[config.mk]
export PLATFORM = ihp-sg13g2
export DESIGN_NAME = ram_dma_rd_ctrl
export DESIGN_NICKNAME = d
export VERILOG_FILES = /design/src/rtl/ram_dma_rd_ctrl.sv
export SDC_FILE = /design/constraint.sdc
export NUM_CORES = 1
export LEC_CHECK = 0
export ABC_AREA = 1
export ABC_CLOCK_PERIOD_IN_PS = 2500
export BUFFER_PORTS_ARGS = -buffer_cell sg13g2_buf_4
export CAP_MARGIN = 0
export CORE_MARGIN = 18
export CORE_UTILIZATION = 58
export CTS_CLUSTER_DIAMETER = 50
export DETAILED_ROUTE_END_ITERATION = 10
export PLACE_DENSITY = 0.82
export SLEW_MARGIN = 20
export SYNTH_ARGS = -nofsm -noshare
export SYNTH_HDL_FRONTEND = slang
export SYNTH_SLANG_ARGS = --single-unit
[constraint.sdc]
create_clock -name clk -period 2.5 [get_ports clk]
set_input_delay 0 -clock clk [delete_from_list [all_inputs] [get_ports clk]]
set_output_delay 0 -clock clk [all_outputs]
set_load 0.05 [all_outputs]
[src/rtl/ram_dma_rd_ctrl.sv]
// DMA read controller: reads rd_len words, one byte per RAM access, from the
// external byte-wide RAM and pushes each assembled word into the downstream FIFO.
module ram_dma_rd_ctrl #(
  parameter int FIFO_DATA_WIDTH = 32,
  parameter int RAM_ADDR_WIDTH  = 16,
  parameter int RAM_DATA_WIDTH  = 8,
  parameter int BYTES_PER_BURST = 4,
  parameter int LEN_WIDTH       = 16
) (
  input  logic                       clk,
  input  logic                       reset_n,
  input  logic                       rd_start,
  input  logic [RAM_ADDR_WIDTH-1:0]  base_addr,
  input  logic [LEN_WIDTH-1:0]       rd_len,
  output logic                       rd_busy,
  output logic                       rd_done,
  output logic [RAM_ADDR_WIDTH-1:0]  ram_rd_addr_r,
  output logic                       CE_bar_r,
  output logic                       RW_bar_r,
  output logic                       OE_bar_r,
  input  logic                       BUSY_bar_r,
  input  logic [RAM_DATA_WIDTH-1:0]  ram_rd_data,
  output logic [FIFO_DATA_WIDTH-1:0] fifo_data_in,
  output logic                       fifo_push,
  input  logic                       fifo_full
);
  localparam int BCW = (BYTES_PER_BURST > 1) ? $clog2(BYTES_PER_BURST) : 1;

  typedef enum logic [2:0] {
    IDLE      = 3'd0,
    RD_START  = 3'd1,
    RD_ADDR   = 3'd2,
    RD_OE     = 3'd3,
    RD_SAMPLE = 3'd4,
    PUSH      = 3'd5,
    DONE      = 3'd6
  } state_t;

  state_t                     state, state_n;
  logic [RAM_ADDR_WIDTH-1:0]  base_q, pc;
  logic [LEN_WIDTH-1:0]       len_q, word_cntr;
  logic [BCW-1:0]             byte_cntr;
  logic [FIFO_DATA_WIDTH-1:0] word_q, word_n;
  logic                       last_byte, last_word, push_ok;

  assign last_byte = (byte_cntr == BCW'(BYTES_PER_BURST - 1));
  assign last_word = (word_cntr == len_q - 1'b1);
  assign push_ok   = (state == PUSH) && !fifo_full;
  // Push follows fifo_full in the same cycle so a full FIFO is never written.
  assign fifo_push = push_ok;
  assign RW_bar_r  = 1'b1;

  always_comb begin
    state_n = state;
    word_n  = word_q;
    case (state)
      IDLE:      if (rd_start) state_n = (rd_len == '0) ? DONE : RD_START;
      RD_START:  state_n = RD_ADDR;
      RD_ADDR:   state_n = RD_OE;
      RD_OE:     if (BUSY_bar_r) state_n = RD_SAMPLE;
      RD_SAMPLE: begin
        word_n[32'(byte_cntr)*RAM_DATA_WIDTH +: RAM_DATA_WIDTH] = ram_rd_data;
        state_n = last_byte ? PUSH : RD_START;
      end
      PUSH:      if (!fifo_full) state_n = last_word ? DONE : RD_START;
      DONE:      state_n = IDLE;
      default:   state_n = IDLE;
    endcase
  end

  // Strobes and address are registered from the next state so they switch
  // on the same edge as the state they belong to.
  always_ff @(posedge clk) begin
    if (!reset_n) begin
      state         <= IDLE;
      base_q        <= '0;
      len_q         <= '0;
      pc            <= '0;
      byte_cntr     <= '0;
      word_cntr     <= '0;
      word_q        <= '0;
      rd_busy       <= 1'b0;
      rd_done       <= 1'b0;
      CE_bar_r      <= 1'b1;
      OE_bar_r      <= 1'b1;
      ram_rd_addr_r <= '0;
      fifo_data_in  <= '0;
    end else begin
      state  <= state_n;
      word_q <= word_n;
      if (state == IDLE && rd_start) begin
        base_q    <= base_addr;
        len_q     <= rd_len;
        pc        <= '0;
        byte_cntr <= '0;
        word_cntr <= '0;
        word_q    <= '0;
      end
      if (state == RD_SAMPLE) begin
        pc        <= pc + 1'b1;
        byte_cntr <= last_byte ? '0 : byte_cntr + 1'b1;
      end
      if (push_ok) word_cntr <= word_cntr + 1'b1;
      rd_busy       <= (state_n != IDLE);
      rd_done       <= (state_n == DONE);
      CE_bar_r      <= !(state_n inside {RD_START, RD_ADDR, RD_OE, RD_SAMPLE});
      OE_bar_r      <= !(state_n inside {RD_OE, RD_SAMPLE});
      ram_rd_addr_r <= (state_n inside {RD_ADDR, RD_OE, RD_SAMPLE}) ? base_q + pc : '0;
      fifo_data_in  <= (state_n == PUSH) ? word_n : '0;
    end
  end
endmodule

* After elaboration in Yosys (flattened, before gate mapping)
Cells that the tools add are included.
Storage, ports and cells: input bits 45, output and inout port bits 54, register bits 153, word-level logic and storage cells 66
Cells by class: add/sub/neg operators 6, equality and inequality tests 13, bitwise operators 1, reductions and logical operators 16, shift operators 2, mux-type cells 15
Operator list (count):
- two-way mux 16 bit | 3
- negator 5 -> 34 bit | 1
- variable shift 8 x 34 -> 32 bit, first input constant | 1
- indexed part select 8 x 34 -> 32 bit | 1
- adder 16 x 1 -> 16 bit, second input constant | 2
- bitwise mux 32 bit | 1
- two-way mux 32 bit | 1
- two-way mux 3 bit | 6
- one-hot mux 3 bit (6 select lines) | 1
- adder 16 bit | 1
- == test 16 bit | 1
- logical NOT 16 bit | 1
- subtractor 16 x 1 -> 16 bit, second input constant | 1
- == test 3 bit, second input constant | 5
- == test 3 x 2 -> 1 bit, second input constant | 4
- == test 3 x 1 -> 1 bit, second input constant | 2
- two-way mux 2 bit | 3
- nonzero test 2 bit | 3
- nonzero test 3 bit | 2
- AND reduction 2 bit | 2
- nonzero test 4 bit | 1
- logical NOT 1 bit | 3
- logical NOT 3 bit | 1
- adder 2 x 1 -> 2 bit, second input constant | 1
- 4 further kinds | 5

* Longest topological paths before layout
Gate-level depths: netlist of run 1.
word-level depth 8, mapped depth 26

* Worst setup path before layout of run 1
Ideal clock, no wire load.
kind register to register, start point register state[2], end point register word_cntr[15], slack 482 ps, arrival 1895 ps, data required time 2377 ps, stages on the path, launching flop included 25, buffers on the path 0, cells stage by stage dfrbpq_1 inv_4 nor3_2 inv_2 nor2_2 inv_2 nor3_2 inv_2 nor2_2 inv_2 nor2_2 inv_1 nor2_2 inv_2 nor2_2 inv_1 nor2_2 inv_2 nor2_2 inv_2 nor3_2 nand2_2 nor2b_2 and2_1 nor3_2
Between the ends: longest elaborated chain between the ends 3, elaborated cells between the ends (all ways) 6
RTL lines:
- start, declared | line 39 | state_t state, state_n;
- start signal, assigned | line 89 | state <= state_n;
- == test 3 bit (*) | line 48 | assign push_ok = (state == PUSH) && !fifo_full;
- logical AND 1 bit (*) | line 48
- via fifo_push | line 24 | output logic fifo_push,
- two-way mux 16 bit / nonzero test 2 bit (equally long branches)
- end signal, assigned | line 103 | if (push_ok) word_cntr <= word_cntr + 1'b1;
- end, declared | line 41 | logic [LEN_WIDTH-1:0] len_q, word_cntr;
Mark *: on every way through the listed nets, which the timed path passes. The rest lies on a longest branch. A chain may end at the register's enable or synchronous reset.

* Final worst setup path of run 1
start point register len_q[0], end point register fifo_data_in[8]
Between the ends: longest elaborated chain between the ends 7
RTL lines:
- start, declared | line 41
- start signal, assigned | line 93 | len_q <= rd_len;
- subtractor 16 x 1 -> 16 bit | line 47 | assign last_word = (word_cntr == len_q - 1'b1);
- == test 16 bit | line 47
- two-way mux 3 bit (2 in a row) | line 65 | PUSH: if (!fifo_full) state_n = last_word ? DONE : RD_START;
- one-hot mux 3 bit (6 select lines) | line 56 | case (state)
- == test 3 bit | line 109 | fifo_data_in <= (state_n == PUSH) ? word_n : '0;
- AND reduction 2 bit (no line)
- end signal, assigned | line 109
- end, declared | line 23 | output logic [FIFO_DATA_WIDTH-1:0] fifo_data_in,
Every way passes these cells.

==> results of run 1 <==
[synthesized netlist by cell type (all sizes together), types with 4 or more instances]
master,count
a22oi,11
nand2,119
nand4,6
buf,38
dfrbpq,153
and2,4
a221oi,5
nand3,27
a21oi,63
xor2,5
nand2b,36
nor2b,8
xnor2,16
nor3,61
inv,120
nor2,103
o21ai,86
[sequential cells by signal, indices dropped and copies added, names as in the netlist]
| name | cells |
|---|---|
| word_q | 32 |
| rd_done | 1 |
| pc | 16 |
| base_q | 16 |
| byte_cntr | 2 |
| ram_rd_addr_r | 16 |
| state | 3 |
| len_q | 16 |
| CE_bar_r | 1 |
| rd_busy | 1 |
| OE_bar_r | 1 |
| fifo_data_in | 32 |
| word_cntr | 16 |
[through the flow]
step / cells / util
floorplan: 1021 / -
global placement: 1132 / 0.699
detailed placement: 1132 / 0.699
CTS: 1233 / 0.796
global route: 1237 / 0.798
finish: 1237 / 0.798
[per-layer routing]
metal	vias up	global-route usage	wire length (µm)
Metal5	-	0	0
Metal4	0	0.00419	1210
Metal3	184	0.138	10100
Metal2	2796	0.268	14700
Metal1	3516	-	-
[kinds of logic after synthesis]
group | share of synthesized area
other cells | 0.000524
xor+xnor | 0.0220
buf+inv | 0.0846
flops | 0.541
compound gates | 0.112
simple gates | 0.240
[critical path: stages (launching register included)]
cell and delay [ns]:
dfrbpq_1 0.21, nor2_2 0.09, nand4_1 0.11, buf_2 0.12, nor3_2 0.11, nand4_1 0.21, nor2_2 0.12, nand4_1 0.19
xnor2_1 0.15, xnor2_1 0.11, nand3_1 0.15, nand2_2 0.06, nand2_2 0.05, and2_2 0.14, buf_1 0.21, nor3_2 0.12
[path summary, 6_finish.rpt]
path,start,to,slack [ns]
setup reg to reg,len_q[0]$_SDFFE_PN0P_,fifo_data_in[8]$_SDFF_PN0_,0.21
hold / removal,rd_start,base_q[5]$_SDFFE_PN0P_,0.08
hold reg to reg,base_q[13]$_SDFFE_PN0P_,base_q[13]$_SDFFE_PN0P_,0.30
setup / recovery,len_q[0]$_SDFFE_PN0P_,fifo_data_in[8]$_SDFF_PN0_,0.21
[what timing repair did]
action / 4_1_cts / 5_1_grt
hold endpoints to repair: 105 / 0
setup buffers: 0 / 4
endpoints found under the setup margin: 0 / 32
gates resized for setup: 0 / 2
hold buffers: 45 / 0
[cell type report]
cell class | count | area [µm²] | share of cell area
Sequential cell | 153 | 7500 | 0.403
Multi-Input combinational cell | 556 | 5180 | 0.279
Timing Repair Buffer | 198 | 2580 | 0.139
Clock buffer | 49 | 1500 | 0.0809
Tie cell | 154 | 1120 | 0.0601
Inverter | 120 | 675 | 0.0363
Clock inverter | 7 | 38.1 | 0.00205
[power groups by stage]
stage                     Sequential [mW]  Clock (mW)  Combinational, mW
final                                3.45        2.73              0.510
after global routing                 3.45        2.87              0.569
after CTS                            3.45        2.76              0.495
after detailed placement             3.48           0              0.445
after global placement               3.47           0              0.435
after floorplan                      3.50           0              0.282
==> out/qor.yml, run 1 <==
floorplanning:
  tapcell.inserted: 0
  die-area_mm2: 0.0363
  design.portCount: 99
  rows: 40
  die_width_um: 191
  initial_core_util: 0.595
  fp.dieH_um: 191
  core_mm2: 0.0233
synthesis:
  ys_types: 33
  synth_ff_type: "dfrbpq_1"
  yosysSeqAreaShare: 0.541
  synthTopCellsByArea: "dfrbpq_1 (54%), nand2_1 (6.0%), o21ai_1 (5.6%)"
  synth_top_area_share: 0.541
  syn_inst: 868
  synth_largest_area_cell: "dfrbpq_1"
  syn_avg_cell_area_um2: 16.0
  synth_seq_cells: 153
  yosys_warnings: 1
  netlist_area_mm2: 0.0139
pwr:
  power_leakage_nw: 443
  switching_share: 0.175
  power_frac_clock: 0.408
  ir_worst_vdd_mv: 4.24
  internal_power_mw: 5.52
  seq_power_share: 0.515
  power_mw: 6.69
  power.density_mw_per_mm2: 360
  switching_power_mw: 1.17
  power_frac_comb: 0.076
setup_path:
  critical_path_arrival_ns: 2.52
  critical_path_class: "reg -> reg"
  worst_r2r_path_depth: 15
  crit_path_end_kind: "flop"
  critPathRequiredTime_ns: 2.73
  path_max_fanout: 8
  worst_setup_path_start_kind: "flop"
sta:
  layout_setup_ws_ns: 0.213
  drv_slew: 0
  fin_setup_tns_ns: 0
  hold_violations: 0
  drv_fanout: 1
  worst_pin_slew_ns: 0.628
  slew_headroom: 0.749
  finClkSkew_ns: 0.00664
  fin_crit_ns: 2.29
  period_share: 0.915
  fin_hold_ws_ns: 0.0790
  clock.fmax_mhz: 437
  setup-violations-final: 0
final_layout:
  syn2layout_area_growth_pct: 34.2
  layout_commonest_cell: "tiehi"
  final_area_mm2: 0.0186
  layout-drive-gt1-share: 0.181
  final_nets: 1277
  n_antenna_cell: 0
  mostFrequentLayoutCells: "tiehi (154), dfrbpq_1 (152), inv_1 (117), nand2_1 (114), buf_4 (98)"
  fillCellCount: 904
placed_design:
  hpwlAfterDp_um: 19300
  gp_congestion: 0.489
  pre_cts_ws_ns: 0.228
  numPortBuffers: 97
  placed_area_mm2: 0.0163
run_status:
  violations: "fanout limit"
  status: "finished, violations left"
detailed_routing:
  via_per_inst: 5.25
  drt-total-wl_um: 26000
  wl_per_cell_um: 21.1
  post-route-drc-count: 0
  num_vias: 6496
  drt_iter0_markers: 402
  dr.pass1.iters: 4
  postRouteAntennaNets: 0
global_route:
  grt_pass1_vias: 6469
  grt_use_total: 0.0987
  grt_max_degree: 17
  antenna_found_initial: 0
  grt_pass1_wl_um: 41700
  grt-ovfl-total: 0
cts:
  cts_tree: "built"
  clockRootBuffer: "buf_8"
  cts.sinks: 153
  cts_made_buffers: 49
  insertion_delay_ns: 0.37
  clkTransAtPathRegs_ns: 0.03
  max-clock-path-buffers: 3
  htreeDepth: 5
min_path:
  hold_class: "in -> reg"
  min_path_cells: 5
run:
  max_cap_violations: 0
Note: power is estimated with default switching activity, not from simulation.
==> run 2: changes to the inputs <==
GPL_TIMING_DRIVEN = 0   (was not set)
==> run 2 against run 1 <==
Net effect: the run still ends with fanout limit unresolved; die area did not move; register-to-register slack got worse by 0.03 ns; clock power barely moved; setup slack got worse by 0.032 ns; non-clock buffer count rose by 30; power rose by 1.5%; utilization rose by 2.5 points; first-iteration DRC count rose by 30%; sequential share of layout area fell by 1.2 points; global-route usage rose by 1.1 points; clock-buffer cell count did not move; critical endpoint is now fifo_data_in[7]$_SDFF_PN0_; largest power group unchanged.
==> out/qor.yml, run 2 (synthesis gave the netlist of run 1 again) <==
setup_path:
  crit_path_end_kind: "flop"
  worst_r2r_path_depth: 20  # +5
  path_max_fanout: 8  # unchanged
  critPathRequiredTime_ns: 2.74  # about the same
  worst_setup_path_start_kind: "flop"
  r2r_setup_slack_ns: 0.18  # -0.03 ns
  critical_path_class: "reg -> reg"
  critical_path_arrival_ns: 2.56  # +0.04 ns
floorplanning:
  rows: 40  # unchanged
  tapcell.inserted: 0  # unchanged
  die_width_um: 191  # unchanged
  die-area_mm2: 0.0363  # unchanged
  initial_core_util: 0.595  # unchanged
  core_mm2: 0.0233  # unchanged
  design.portCount: 99  # unchanged
  fp.dieH_um: 191  # unchanged
cts:
  clkTransAtPathRegs_ns: 0.03  # about the same
  cts_tree: "built"
  cts_made_buffers: 49  # unchanged
  htreeDepth: 5  # unchanged
  cts.sinks: 153  # unchanged
  max-clock-path-buffers: 3  # unchanged
  clockRootBuffer: "buf_8"
  insertion_delay_ns: 0.38  # about the same
sta:
  clock.fmax_mhz: 431  # -1.4%
  rsz0062_at_grt: "yes"
  fin_crit_ns: 2.32  # +0.0316 ns
  setup-violations-final: 0  # unchanged
  fin_hold_ws_ns: 0.147  # +0.0676 ns
  layout_setup_ws_ns: 0.182  # -0.0316 ns
  drv_fanout: 1  # unchanged
  hold_violations: 0  # unchanged
  period_share: 0.927  # +0.0126
  slew_headroom: 0.758  # +0.00889
  drv_slew: 0  # unchanged
  finClkSkew_ns: 0.0257  # +0.0191 ns
  worst_pin_slew_ns: 0.606  # -0.0223 ns
detailed_routing:
  via_per_inst: 5.53  # +5.4%
  post-route-drc-count: 0  # unchanged
  drt-total-wl_um: 30300  # +16%
  routedLengthmetal2_um: 16600  # +13%
  dr.pass1.iters: 5  # +1
  wl_per_cell_um: 23.9  # +14%
  wl_metal4_um: 1850  # +53%
  postRouteAntennaNets: 0  # unchanged
  drt_iter0_markers: 523  # +30%
  num_vias: 7011  # +7.9%
  wl_metal3_um: 11900  # +17%
placed_design:
  place_inst: 1149  # +1.5%
  numPortBuffers: 96  # -1.0%
  gp_congestion: 0.485  # -0.74%
  placed_area_mm2: 0.0166  # +1.9%
  hpwlAfterDp_um: 20900  # +8.3%
  pre_cts_ws_ns: -0.00498  # -0.233 ns
final_layout:
  layout-drive-gt1-share: 0.199  # +0.0178
  fillCellCount: 845  # -6.5%
  final_nets: 1307  # +2.3%
  seq_area_mm2: 0.00750  # about the same
  mostFrequentLayoutCells: "tiehi (154), dfrbpq_1 (151), inv_1 (117), nand2_1 (109), buf_4 (104)"
  final_area_mm2: 0.0192  # +3.1%
  stdcell_count: 1267  # +2.4%
  multiInputGateArea_mm2: 0.00521  # +0.49%
  layout_commonest_cell: "tiehi"
  largestRegisters: "fifo_data_in (32), word_q (32)"
  n_antenna_cell: 0  # unchanged
  syn2layout_area_growth_pct: 38.3
global_route:
  grt_use_total: 0.110  # +0.0111
  grt_pass1_wl_um: 45500  # +9.3%
  antenna_found_initial: 0  # unchanged
  grt_pass1_vias: 6657  # +2.9%
  grt-ovfl-total: 0  # unchanged
  grt_max_degree: 17  # unchanged
run:
  max_cap_violations: 0  # unchanged
pwr:
  ir_worst_vdd_mv: 5.82  # +37%
  power.density_mw_per_mm2: 354  # -1.6%
  power_mw: 6.79  # +1.5%
  power_leakage_nw: 425  # -3.9%
min_path:
  min_path_cells: 6  # +1
  hold_class: "in -> reg"
run_status:
  violations: "fanout limit"
  status: "finished, violations left"
==> run 2: changes by cell type in the layout (fill, tap and decap cells not counted), moves of 4 or more <==
cell,previous run,this run
nand2_1,114,109
buf_1,52,64
buf_4,98,104
buf_16,16,22
buf_2,2,6
nand2_2,5,10
buf_8,34,38
==> run 2: path summary, 6_finish.rpt <==
path / from / endpoint
max: len_q[1]$_SDFFE_PN0P_ / fifo_data_in[7]$_SDFF_PN0_
min: rd_start / rd_done$_SDFF_PN0_
max reg2reg: len_q[1]$_SDFFE_PN0P_ / fifo_data_in[7]$_SDFF_PN0_
min reg2reg: base_q[13]$_SDFFE_PN0P_ / base_q[13]$_SDFFE_PN0P_
==> run 2: routing by layer <==
layer   vias up  part of all wire  GRT usage
Metal1     3584                 -          -
Metal2     3116              0.55      0.300
Metal3      309              0.39      0.154
Metal4        2             0.061    0.00234
Metal5        -          0.000099          0
==> run 2: layout make-up <==
type                       instances  share of cell area
inverter                         120              0.0352
sequential                       153               0.391
buffer                            38              0.0264
tie                              154              0.0583
clock buffer                      49              0.0785
timing repair buffer             190               0.136
clock inverter                     7             0.00199
multi-input combinational        556               0.272
==> run 2: critical path, cell delays in order (launching register included) <==
cell and delay [ns]:
dfrbpq_2 0.20, nor2_2 0.08, nand3_1 0.19, nor2_2 0.12, nand3_1 0.13, nand2_1 0.07, nand2_2 0.06, xnor2_1 0.14
nor2_2 0.09, nand3_1 0.09, nor2_1 0.07, nand3_1 0.13, nor2_2 0.10, nand3_1 0.13, nand2_2 0.06, nand2_2 0.06
and2_2 0.12, buf_16 0.09, buf_16 0.07, buf_8 0.09, nor3_2 0.09
==> run 2: through the flow <==
step                       util  setup TNS, ns
after floorplan               -              0
after CTS                 0.810              0
after detailed placement  0.712       -0.00498
final                     0.823              0
after global routing      0.823         -0.251
after global placement    0.702              0
==> run 2: repair_timing <==
action                                 4_1_cts  5_1_grt
hold buffers                                43        0
gates resized for setup                      0       30
setup buffers                                3       16
pin swaps                                    1       28
endpoints found under the hold margin      105        0
setup endpoints to repair                   22       27
==> run 2: report_power, final <==
part / internal, mW / total (mW) / switching (mW)
clock: 1.91 / 2.75 / 0.848
sequential: 3.42 / 3.45 / 0.0334
combinational: 0.233 / 0.588 / 0.355
total: 5.56 / 6.79 / 1.24
==> run 3: changes to the inputs <==
PLACE_DENSITY = not set   (was 0.82)
PLACE_DENSITY_LB_ADDON = 0.2   (was not set)
SLEW_MARGIN = not set   (was 20)
==> run 3 against run 2 <==
Net effect: the run still ends with fanout limit unresolved; fmax increased by 0.63%; register-to-register slack about the same; critical path depth unchanged; die area unchanged; critical endpoint is now fifo_data_in[9]$_SDFF_PN0_; final cell count decreased by 0.55%; highest routed layer unchanged; power decreased by 0.53%; sequential share of layout area increased by 0.34 points; sequential cell count unchanged; first-iteration DRC count decreased by 1.5%; clock power about the same; combinational power decreased by 4.3%.
==> out/qor.yml, run 3 (synthesis gave the netlist of run 1 again) <==
cts:
  insertion_delay_ns: 0.37  # about the same
  cts_tree: "built"
  max-clock-path-buffers: 3  # unchanged
  clockRootBuffer: "buf_8"
  cts_made_buffers: 49  # unchanged
  clkTransAtPathRegs_ns: 0.03  # about the same
  cts.sinks: 153  # unchanged
  htreeDepth: 5  # unchanged
setup_path:
  timing.rr.start: "len_q[0]$_SDFFE_PN0P_"
  crit_path_end_kind: "flop"
  critical_path_arrival_ns: 2.53  # -0.03 ns
  path_max_fanout: 8  # unchanged
  critical_path_class: "reg -> reg"
  r2r_setup_slack_ns: 0.20  # about the same
  r2r-end: "fifo_data_in[9]$_SDFF_PN0_"
  worst_setup_path_start_kind: "flop"
  critPathRequiredTime_ns: 2.73  # about the same
  worst_r2r_path_depth: 20  # unchanged
final_layout:
  largestRegisters: "fifo_data_in (32), word_q (32)"
  layout_commonest_cell: "tiehi"
  n_antenna_cell: 0  # unchanged
  final_nets: 1300  # -0.54%
  syn2layout_area_growth_pct: 37.1
  layout-drive-gt1-share: 0.193  # -0.00604
  mostFrequentLayoutCells: "tiehi (154), dfrbpq_1 (151), inv_1 (116), nand2_1 (113), buf_4 (104)"
  final_area_mm2: 0.0190  # -0.86%
global_route:
  antenna_found_initial: 0  # unchanged
  grt_pass1_vias: 6725  # +1.0%
  grt_pass1_wl_um: 45500  # -0.19%
  grt_max_degree: 17  # unchanged
  grt_use_total: 0.109  # -0.00129
  grt-ovfl-total: 0  # unchanged
min_path:
  hold_class: "in -> reg"
  worstHoldEndpoint: "rd_done$_SDFF_PN0_"
  min_path_cells: 6  # unchanged
  worstHoldStart: "rd_start"
detailed_routing:
  dr.pass1.iters: 5  # unchanged
  postRouteAntennaNets: 0  # unchanged
  via_per_inst: 5.35  # -3.4%
  post-route-drc-count: 0  # unchanged
  drt_iter0_markers: 515  # -1.5%
  wl_metal3_um: 11300  # -4.9%
  num_vias: 6736  # -3.9%
  routedLengthmetal2_um: 16200  # -2.5%
  drt-total-wl_um: 29000  # -4.4%
  wl_per_cell_um: 23.0  # -3.8%
  wl_metal4_um: 1440  # -22%
floorplanning:
  die-area_mm2: 0.0363  # unchanged
  fp.dieH_um: 191  # unchanged
  design.portCount: 99  # unchanged
  core_mm2: 0.0233  # unchanged
  die_width_um: 191  # unchanged
  initial_core_util: 0.595  # unchanged
  tapcell.inserted: 0  # unchanged
  rows: 40  # unchanged
sta:
  fin_hold_ws_ns: 0.0706  # -0.0760 ns
  slew_headroom: 0.759  # about the same
  clock.fmax_mhz: 434  # +0.63%
  finClkSkew_ns: 0.00630  # -0.0194 ns
  fin_setup_tns_ns: 0  # unchanged
  drv_fanout: 1  # unchanged
  period_share: 0.922  # -0.00582
  hold_violations: 0  # unchanged
  layout_setup_ws_ns: 0.196  # +0.0146 ns
  fin_crit_ns: 2.30  # -0.0146 ns
  setup-violations-final: 0  # unchanged
  drv_slew: 0  # unchanged
  worst_pin_slew_ns: 0.605  # -0.00149 ns
pwr:
  power_mw: 6.76  # -0.53%
  power_leakage_nw: 424  # -0.28%
  power.density_mw_per_mm2: 356  # +0.34%
  ir_worst_vdd_mv: 3.55  # -39%
run_status:
  status: "finished, violations left"
  violations: "fanout limit"
placed_design:
  placed_area_mm2: 0.0166  # unchanged
  hpwlAfterDp_um: 21000  # +0.69%
  numPortBuffers: 96  # unchanged
  gp_congestion: 0.484  # -0.10%
  pre_cts_ws_ns: -0.0401  # -0.0351 ns
run:
  max_cap_violations: 0  # unchanged
==> run 3: changes by cell type in the layout (fill, tap and decap cells not counted) <==
cell and change:
nand2_1 +4, nand2_2 -4, buf_1 -3, buf_16 -2, nor2_1 +2, nor2_2 -2, buf_2 -1, buf_8 -1
inv_1 -1, inv_2 +1
==> run 3: area by class of cell <==
type | instances | area (µm²)
Timing Repair Buffer | 183 | 2480
Inverter | 120 | 677
Clock buffer | 49 | 1500
Clock inverter | 7 | 38.1
Fill cell | 879 | 4300
Buffer | 38 | 497
Sequential cell | 153 | 7500
Tie cell | 154 | 1120
Multi-Input combinational cell | 556 | 5190
==> run 3: layer usage <==
metal   track usage  part of all wire  vias to the layer above
Metal5            0            0.0024                        -
Metal4      0.00394             0.050                        4
Metal3        0.154              0.39                      216
Metal2        0.293              0.56                     2963
Metal1            -                 -                     3553
==> run 3: what timing repair did <==
| action | in CTS | in global routing |
|---|---|---|
| hold endpoints to repair | 107 | 0 |
| endpoints found under the setup margin | 27 | 29 |
| hold buffers | 43 | 0 |
| setup buffers | 4 | 8 |
| pin swaps | 1 | 18 |
| resized for setup | 1 | 17 |
==> run 3: per-stage QoR <==
step           std cells  utilization
6_report            1260        0.815
5_1_grt             1260        0.815
4_1_cts             1252        0.810
3_5_place_dp        1149        0.712
3_3_place_gp        1117        0.702
2_1_floorplan       1021            -
==> run 3: power by group <==
| group | internal, mW | switching [mW] | total [mW] |
|---|---|---|---|
| Sequential | 3.42 | 0.0332 | 3.45 |
| Combinational | 0.222 | 0.341 | 0.563 |
| Clock | 1.90 | 0.838 | 2.74 |
| Total | 5.54 | 1.21 | 6.76 |
==> run 3: worst max-delay path by stage <==
stage | start | end | slack, ns | cells past startpoint
floorplan | state[2]$_SDFF_PN0_ | word_cntr[15]$_SDFFE_PN0P_ | 0.48 | 24
global placement | len_q[0]$_SDFFE_PN0P_ | fifo_data_in[26]$_SDFF_PN0_ | 0.26 | 15
detailed placement | len_q[0]$_SDFFE_PN0P_ | fifo_data_in[25]$_SDFF_PN0_ | -0.04 | 16
CTS | len_q[0]$_SDFFE_PN0P_ | fifo_data_in[9]$_SDFF_PN0_ | 0.02 | 20
global route | len_q[0]$_SDFFE_PN0P_ | fifo_data_in[10]$_SDFF_PN0_ | -0.02 | 20
finish | len_q[0]$_SDFFE_PN0P_ | fifo_data_in[9]$_SDFF_PN0_ | 0.20 | 20
==> run 3: worst max-delay path: stages (launching register included) <==
cell	delay, ns
dfrbpq_2	0.20
nor2_2	0.08
nand4_1	0.19
nor3_2	0.18
nand4_1	0.12
buf_2	0.12
buf_1	0.08
nand2_2	0.04
xnor2_1	0.08
nand3_1	0.09
nor2_1	0.07
nand3_1	0.12
nor2_2	0.09
nand3_1	0.13
nand2_2	0.07
nand2_2	0.06
and2_2	0.11
buf_16	0.09
buf_16	0.07
buf_8	0.08
nor3_2	0.10
